## config.mk

```make
export PLATFORM = asap7
export DESIGN_NAME = mem_port_arbiter
export DESIGN_NICKNAME = d
export VERILOG_FILES = /design/src/rtl/mem_arb_pkg.sv /design/src/rtl/mem_arb_starve_ctr.sv /design/src/rtl/mem_port_arbiter.sv
export SDC_FILE = /design/constraint.sdc
export NUM_CORES = 1
export LEC_CHECK = 0
export BUFFER_PORTS_ARGS = -buffer_cell BUFx4_ASAP7_75t_R
export CORE_MARGIN = 1
export CORE_UTILIZATION = 55
export CORNER = BC
export CTS_CLUSTER_SIZE = 8
export DETAILED_ROUTE_END_ITERATION = 8
export HOLD_SLACK_MARGIN = 2.0
export PLACE_DENSITY = 0.95
export SLEW_MARGIN = 30
export SYNTH_ARGS = -nofsm -noshare
export SYNTH_HDL_FRONTEND = slang
export SYNTH_HIERARCHICAL = 1
export SYNTH_MINIMUM_KEEP_SIZE = 0
export SYNTH_SLANG_ARGS = --single-unit
```

## constraint.sdc

```tcl
# times in ps, capacitances in fF
create_clock -name clk -period 550 [get_ports clk]
set_clock_uncertainty 10 [all_clocks]
set_input_delay 137.5 -clock clk [delete_from_list [all_inputs] [get_ports clk]]
set_output_delay 137.5 -clock clk [all_outputs]
set_load 3 [all_outputs]
```

## src/rtl/mem_arb_pkg.sv

```systemverilog
// Shared definitions for the IF/MEM memory port arbiter: FSM state
// encoding, grant-owner codes and the full-word byte-enable value.
package mem_arb_pkg;

   // Arbiter FSM states (2-bit encoding)
   typedef enum logic [1:0] {
      ST_IDLE = 2'b00,
      ST_GNT  = 2'b01,
      ST_RESP = 2'b10
   } state_t;

   // Current owner of the memory port
   localparam logic [1:0] OWN_NONE = 2'b00;
   localparam logic [1:0] OWN_IF   = 2'b01;
   localparam logic [1:0] OWN_D    = 2'b10;

   // Fetches always read a whole word
   localparam logic [3:0] BE_FULL  = 4'hF;

endpackage

```

## src/rtl/mem_arb_starve_ctr.sv

```systemverilog
// Starvation guard for the instruction-fetch port: counts consecutive data
// grants made while a fetch was waiting and raises force_if once the count
// reaches STARVE_MAX, so the next arbitration goes to IF.
// Only instantiated when ARB_STARVE_GUARD_EN is defined.
module mem_arb_starve_ctr #(
   parameter int STARVE_MAX = 4
) (
   input  logic clk,
   input  logic rst,
   input  logic d_grant,
   input  logic if_grant,
   input  logic if_req,
   output logic force_if
);

   localparam int CNT_W = $clog2(STARVE_MAX + 1);
   localparam logic [CNT_W-1:0] CNT_MAX = CNT_W'(STARVE_MAX);

   logic [CNT_W-1:0] cnt;

   // Count D grants that bypassed a waiting fetch; any IF grant or an
   // uncontested D grant restarts the count.
   always_ff @(posedge clk or negedge rst) begin
      if (!rst) begin
         cnt <= '0;
      end else if (if_grant) begin
         cnt <= '0;
      end else if (d_grant) begin
         if (!if_req)
            cnt <= '0;
         else if (cnt != CNT_MAX)
            cnt <= cnt + 1'b1;
      end
   end

   assign force_if = if_req && (cnt == CNT_MAX);

endmodule

```

## src/rtl/mem_port_arbiter.sv

```systemverilog
// Arbitrates one single-port memory between instruction fetch (IF) and the
// MEM stage (D). One transaction at a time: IDLE -> GNT -> RESP -> IDLE.
// D has priority over IF. Defining ARB_STARVE_GUARD_EN adds a starvation
// guard that forces an IF grant after STARVE_MAX contested D grants.
module mem_port_arbiter
   import mem_arb_pkg::*;
#(
   parameter int ADDR_W     = 32,
   parameter int DATA_W     = 32,
   parameter int STARVE_MAX = 4
) (
   input  logic              clk,
   input  logic              rst,
   // instruction fetch port
   input  logic              if_req,
   input  logic [ADDR_W-1:0] if_addr,
   output logic [DATA_W-1:0] if_rdata,
   output logic              if_ack,
   // data port
   input  logic              d_req,
   input  logic              d_we,
   input  logic [ADDR_W-1:0] d_addr,
   input  logic [DATA_W-1:0] d_wdata,
   input  logic [3:0]        d_be,
   output logic [DATA_W-1:0] d_rdata,
   output logic              d_ack,
   // memory side
   output logic              mem_req,
   output logic              mem_we,
   output logic [ADDR_W-1:0] mem_addr,
   output logic [DATA_W-1:0] mem_wdata,
   output logic [3:0]        mem_be,
   input  logic [DATA_W-1:0] mem_rdata,
   input  logic              mem_ack,
   // pipeline hazard interface
   output logic              stall_if,
   output logic              stall_mem,
   output logic [1:0]        gnt_owner
);

   state_t            state, state_nxt;
   logic              mem_req_nxt, mem_we_nxt;
   logic [ADDR_W-1:0] mem_addr_nxt;
   logic [DATA_W-1:0] mem_wdata_nxt;
   logic [3:0]        mem_be_nxt;
   logic [1:0]        gnt_owner_nxt;
   logic [DATA_W-1:0] if_rdata_nxt, d_rdata_nxt;
   logic              if_ack_nxt, d_ack_nxt;

   logic              force_if;
   logic              pick_d;
   logic              pick_if;

   // Arbitration decision used in IDLE: D first unless the guard forces IF
   assign pick_d  = d_req & ~force_if;
   assign pick_if = if_req & ~pick_d;

`ifdef ARB_STARVE_GUARD_EN
   mem_arb_starve_ctr #(
      .STARVE_MAX (STARVE_MAX)
   ) u_starve_ctr (
      .clk      (clk),
      .rst      (rst),
      .d_grant  ((state == ST_IDLE) && pick_d),
      .if_grant ((state == ST_IDLE) && pick_if),
      .if_req   (if_req),
      .force_if (force_if)
   );
`else
   // Strict D priority: IF is never forced ahead of a data request
   assign force_if = 1'b0;
`endif

   // Stall a stage for as long as its request is outstanding
   assign stall_if  = if_req & ~if_ack;
   assign stall_mem = d_req & ~d_ack;

   // Next-state and next-output logic of the arbiter FSM
   always_comb begin
      // NOTE: every variable gets a default first so no path leaves it
      // unassigned, which would otherwise infer a latch.
      state_nxt     = state;
      mem_req_nxt   = mem_req;
      mem_we_nxt    = mem_we;
      mem_addr_nxt  = mem_addr;
      mem_wdata_nxt = mem_wdata;
      mem_be_nxt    = mem_be;
      gnt_owner_nxt = gnt_owner;
      if_rdata_nxt  = if_rdata;
      d_rdata_nxt   = d_rdata;
      if_ack_nxt    = 1'b0;
      d_ack_nxt     = 1'b0;

      case (state)
         ST_IDLE: begin
            if (pick_d) begin
               mem_req_nxt   = 1'b1;
               mem_we_nxt    = d_we;
               mem_addr_nxt  = d_addr;
               mem_wdata_nxt = d_wdata;
               mem_be_nxt    = d_be;
               gnt_owner_nxt = OWN_D;
               state_nxt     = ST_GNT;
            end else if (pick_if) begin
               mem_req_nxt   = 1'b1;
               mem_we_nxt    = 1'b0;
               mem_addr_nxt  = if_addr;
               mem_wdata_nxt = '0;
               mem_be_nxt    = BE_FULL;
               gnt_owner_nxt = OWN_IF;
               state_nxt     = ST_GNT;
            end
         end

         ST_GNT: begin
            // mem_* hold their values until the memory completes
            if (mem_ack) begin
               mem_req_nxt = 1'b0;
               if (gnt_owner == OWN_IF) begin
                  if_ack_nxt   = 1'b1;
                  if_rdata_nxt = mem_rdata;
               end else begin
                  d_ack_nxt = 1'b1;
                  if (!mem_we)
                     d_rdata_nxt = mem_rdata;
               end
               state_nxt = ST_RESP;
            end
         end

         ST_RESP: begin
            // ack drops via its default; no arbitration in this cycle
            gnt_owner_nxt = OWN_NONE;
            state_nxt     = ST_IDLE;
         end

         default: begin
            state_nxt = ST_IDLE;
         end
      endcase
   end

   // State and registered outputs
   always_ff @(posedge clk or negedge rst) begin
      // NOTE: sequential state uses non-blocking assignments so every
      // register samples the pre-edge values regardless of statement order.
      if (!rst) begin
         // NOTE: the read-data holding registers are plain flops, not a
         // memory array, so they are cleared like every other output.
         state     <= ST_IDLE;
         mem_req   <= 1'b0;
         mem_we    <= 1'b0;
         mem_addr  <= '0;
         mem_wdata <= '0;
         mem_be    <= '0;
         gnt_owner <= OWN_NONE;
         if_rdata  <= '0;
         d_rdata   <= '0;
         if_ack    <= 1'b0;
         d_ack     <= 1'b0;
      end else begin
         state     <= state_nxt;
         mem_req   <= mem_req_nxt;
         mem_we    <= mem_we_nxt;
         mem_addr  <= mem_addr_nxt;
         mem_wdata <= mem_wdata_nxt;
         mem_be    <= mem_be_nxt;
         gnt_owner <= gnt_owner_nxt;
         if_rdata  <= if_rdata_nxt;
         d_rdata   <= d_rdata_nxt;
         if_ack    <= if_ack_nxt;
         d_ack     <= d_ack_nxt;
      end
   end

endmodule

```

==> results.md <==
- 0 antenna diodes ended up in the layout.
- The number of buffers added for setup after CTS is 0.
- The number of cells in the finished layout apart from fillers is around 1100.
- The die covers 224 um2.
- The type of the most critical hold path is register to register.
- The total CTS buffers is 17.
- The port buffer count is 277.
- The synthesized flop and latch total is 140.
- The combinational family with the most area after synthesis is compound AO/OA/AOI/OAI gates.
- The post-synthesis async set-or-reset flop share is 1.00.
- The clock period could shrink to 384 ps.
- Summed over all failing endpoints, the final setup total negative slack is 0 ps.
- The type of destination of the critical path is an output port.
- The detailed router placed 7400 vias in this run.
- Setup repair after global routing left no endpoint under its margin.
- The share of Yosys cell area claimed by the top area cell type is 0.572.
- The endpoint identified for the worst register-to-register timing path is mem_wdata[7].
- After clock tree synthesis, the clock-pin slew on the worst setup and hold paths is roughly 11 ps.
- The power per unit of standard cell area is approximately 17000 mW/mm2.
- The die span in y is ~15 um.
- The number of hold buffers added after cts is 0.
- The maximum number of pins on one net before global-route repair is 117.
- The kind of critical path is primary input to output port.
- Of the total synthesized cell area, the portion taken by full adders, half adders and majority gates is 0.
- The transition time at the pin with the least slew margin is roughly 180 ps.
- The maximum buffer depth of the clock tree is 2.
- In this run the static leakage power is 64.8 nW.
- Of the total synthesized cell area, the portion taken by AND, OR, NAND and NOR gates is 0.0995.
- The wire length on M3 is around 1100 um.
- The number of max-slew violations in the final report was 0.
- In this run the count of I/O pins placed on the die edge is between 200 and 300.
- The post-route fraction of the period consumed by the critical path is 0.699.
- STA classifies the critical path startpoint as a primary input.
- The highest ir drop seen on vdd is ~5.2 mV.
- The HPWL after detailed placement is about 1700 um.
- The via-per-instance ratio is approximately 6.5.
- The hold path startpoint is mem_be[3].
- The initial utilization of the core area, before any placement, comes to 0.566.
- The flip-flop cell with the highest count after synthesis is DFFASRHQNx1.
- Based on the critical path, the design can be clocked at up to 2600 MHz.
- For the worst-skew pair, the clock arrives at the later sink with an insertion delay of slightly above 60 ps.
- The depth of the most critical reg-to-reg path is 4.
- Yosys printed 32 warnings.
- The startpoint identified for the worst register-to-register timing path is state[0].
- The routed design has 2280 um of wire.
- The post-place instance area is ~130 um2.
- The share of the Yosys chip area taken by registers is 0.572.
- Yosys instantiated no cell more often than INVx1.
- The synthesized area per cell is approximately 0.14 um2.
- The cell type contributing the most total cell area after synthesis is DFFASRHQNx1.
- The number of design rule violations left after detail routing is 0.
- The post-CTS resize count is 0.
- In this run the cell area of the synthesized design comes to 92.7 um2.
- The signal arrival time at the worst endpoint is approximately 240 ps.
- The aggregate global-route resource usage is 0.123.
- Row generation in the floorplan step produced 47 rows.
- The run finished with clean final reports.
- The parity-gate share of the synthesized area counting xor and xnor cells is 0.
- By area the synthesized netlist is led by DFFASRHQNx1 57%, INVx1 8.4%, AO32x1 4.2%.
- After filler insertion, the fill cell instance count of the layout stands at between 700 and 800.
- CTS placed an instance of BUFx4 at the clock tree root.
- The complex-gate fraction of the synthesized area is 0.206.
- The fraction of final layout cells with drive strength greater than 1 is 0.399.
- The number of nets in the layout is about 1200.
- The length of the first detailed-routing pass in iterations is 4.
- The global placer's final weighted congestion is ~0.59.
- The wire length per cell after detailed routing is around 2 um.
- Setup violations remaining at the end of the flow were counted as 0.
- In the synthesized netlist, the number of instances is 640.
- For hold timing, the worst endpoint is mem_be[3].
- The M4 wirelength from detailed routing is roughly 370 um.
- Compared with the post-synthesis result, the final layout area differs by 42.7%.
- The total global routing overflow is 0.
- The count of nets left with antenna violations once routing finished came out at 0.
- The via count of the first global-routing pass is ~7000.
- The relative slew slack is 0.427.
- Ranked by instance count, the synthesized netlist is headed by 177 x INVx1, 140 x DFFASRHQNx1, 34 x AND2x2, 34 x NAND2x1.
- The critical path required time is 403 ps.
- The count of maximum capacitance violations is 0.
- The die is approximately 15 um wide.
- The starting DRC count in detailed routing is 198.
- The TritonCTS clock tree is done.
- Including well taps, the total number of placed cells is roughly 1100.
- The clock sink count is 140.
- The finished layout cell area is 132 um2.
- The worst hold margin is approximately 30 ps.
- Along the worst path, the maximum fanout reaches 50.
- The first global-routing pass estimated 3500 um of wire.
- The number of H-tree levels is 4.
- The final count of hold timing violations was 0.
- The worst register-to-register path has a setup slack of ~250 ps.
- The number of cells traversed by the worst hold path is 1.
- The count of distinct cell types in the synthesized netlist is 24.
- The M2 wire length is a little over 600 um.
- The area of the core is ~160 um2.
-- cell usage in the layout (no fill, tap or decap), types with 16 or more instances in the layout --
| master | synthesis | layout |
|---|---|---|
| INVx1 | 177 | 177 |
| OA211x2 | 32 | 32 |
| AND2x2 | 34 | 34 |
| AO32x1 | 33 | 33 |
| TIEHIx1 | 1 | 140 |
| DFFASRHQNx1 | 140 | 140 |
| BUFx10 | 0 | 16 |
| AND3x1 | 33 | 33 |
| AOI21x1 | 32 | 32 |
| NAND2x1 | 34 | 34 |
| AO21x1 | 33 | 33 |
| AO21x2 | 30 | 30 |
| BUFx4 | 0 | 278 |
-- power breakdown --
part | total [W] | switching, W | internal (W) | leakage (nW)
Clock | 0.000376 | 0.000147 | 0.000229 | 4.48
Combinational | 0.00111 | 0.000548 | 0.000563 | 44.2
Sequential | 0.000737 | 0.0000887 | 0.000648 | 16.1
-- through the flow --
stage	utilization	worst slack [ps]	power, W
after global routing	0.808	165	0.00229
after floorplan	-	174	0.00143
after detailed placement	0.774	177	0.00185
final	0.808	166	0.00222
after global placement	0.774	175	0.00184
after CTS	0.804	178	0.00223
-- final cells by class --
| type | count | area, um2 | area share |
|---|---|---|---|
| sequential | 140 | 53.1 | 0.401 |
| timing repair buffer | 283 | 29.3 | 0.222 |
| multi-input combinational | 280 | 28.3 | 0.214 |
| inverter | 179 | 7.89 | 0.0596 |
| tie | 140 | 6.12 | 0.0463 |
| clock buffer | 24 | 4.51 | 0.0340 |
| tap | 94 | 2.74 | 0.0207 |
| clock inverter | 5 | 0.394 | 0.00297 |
-- per-layer routing --
metal	vias to the layer above	share of wire	GRT usage
M4	195	0.16	0.0737
M3	701	0.47	0.236
M7	-	0	0
M5	0	0.089	0.0718
M2	3818	0.27	0.230
M1	2686	-	-
M6	0	0	0
-- critical path, stage by stage --
cell	delay, ps
BUFx4	33
AND2x2	29
BUFx4	20
-- state kept, by name, indices dropped and copies added, names as in the netlist --
register	cells
gnt_owner	2
mem_req	1
mem_wdata	32
mem_be	4
mem_we	1
if_rdata	32
mem_addr	32
if_ack	1
state	2
d_rdata	32
d_ack	1
-- cell families after synthesis --
kind of cell,Yosys count
flops,140
buf+inv,219
other cells,1
compound gates,175
simple gates,105
-- how the worst max path moves through the flow --
stage,from,to,slack [ps],cells after the start
floorplan,d_req,stall_mem,174,4
global placement,d_req,stall_mem,175,3
detailed placement,d_req,stall_mem,177,3
CTS,d_req,stall_mem,178,3
global route,d_req,stall_mem,165,3
finish,d_req,stall_mem,166,3
No activity file was read; power rests on OpenSTA's default activity.
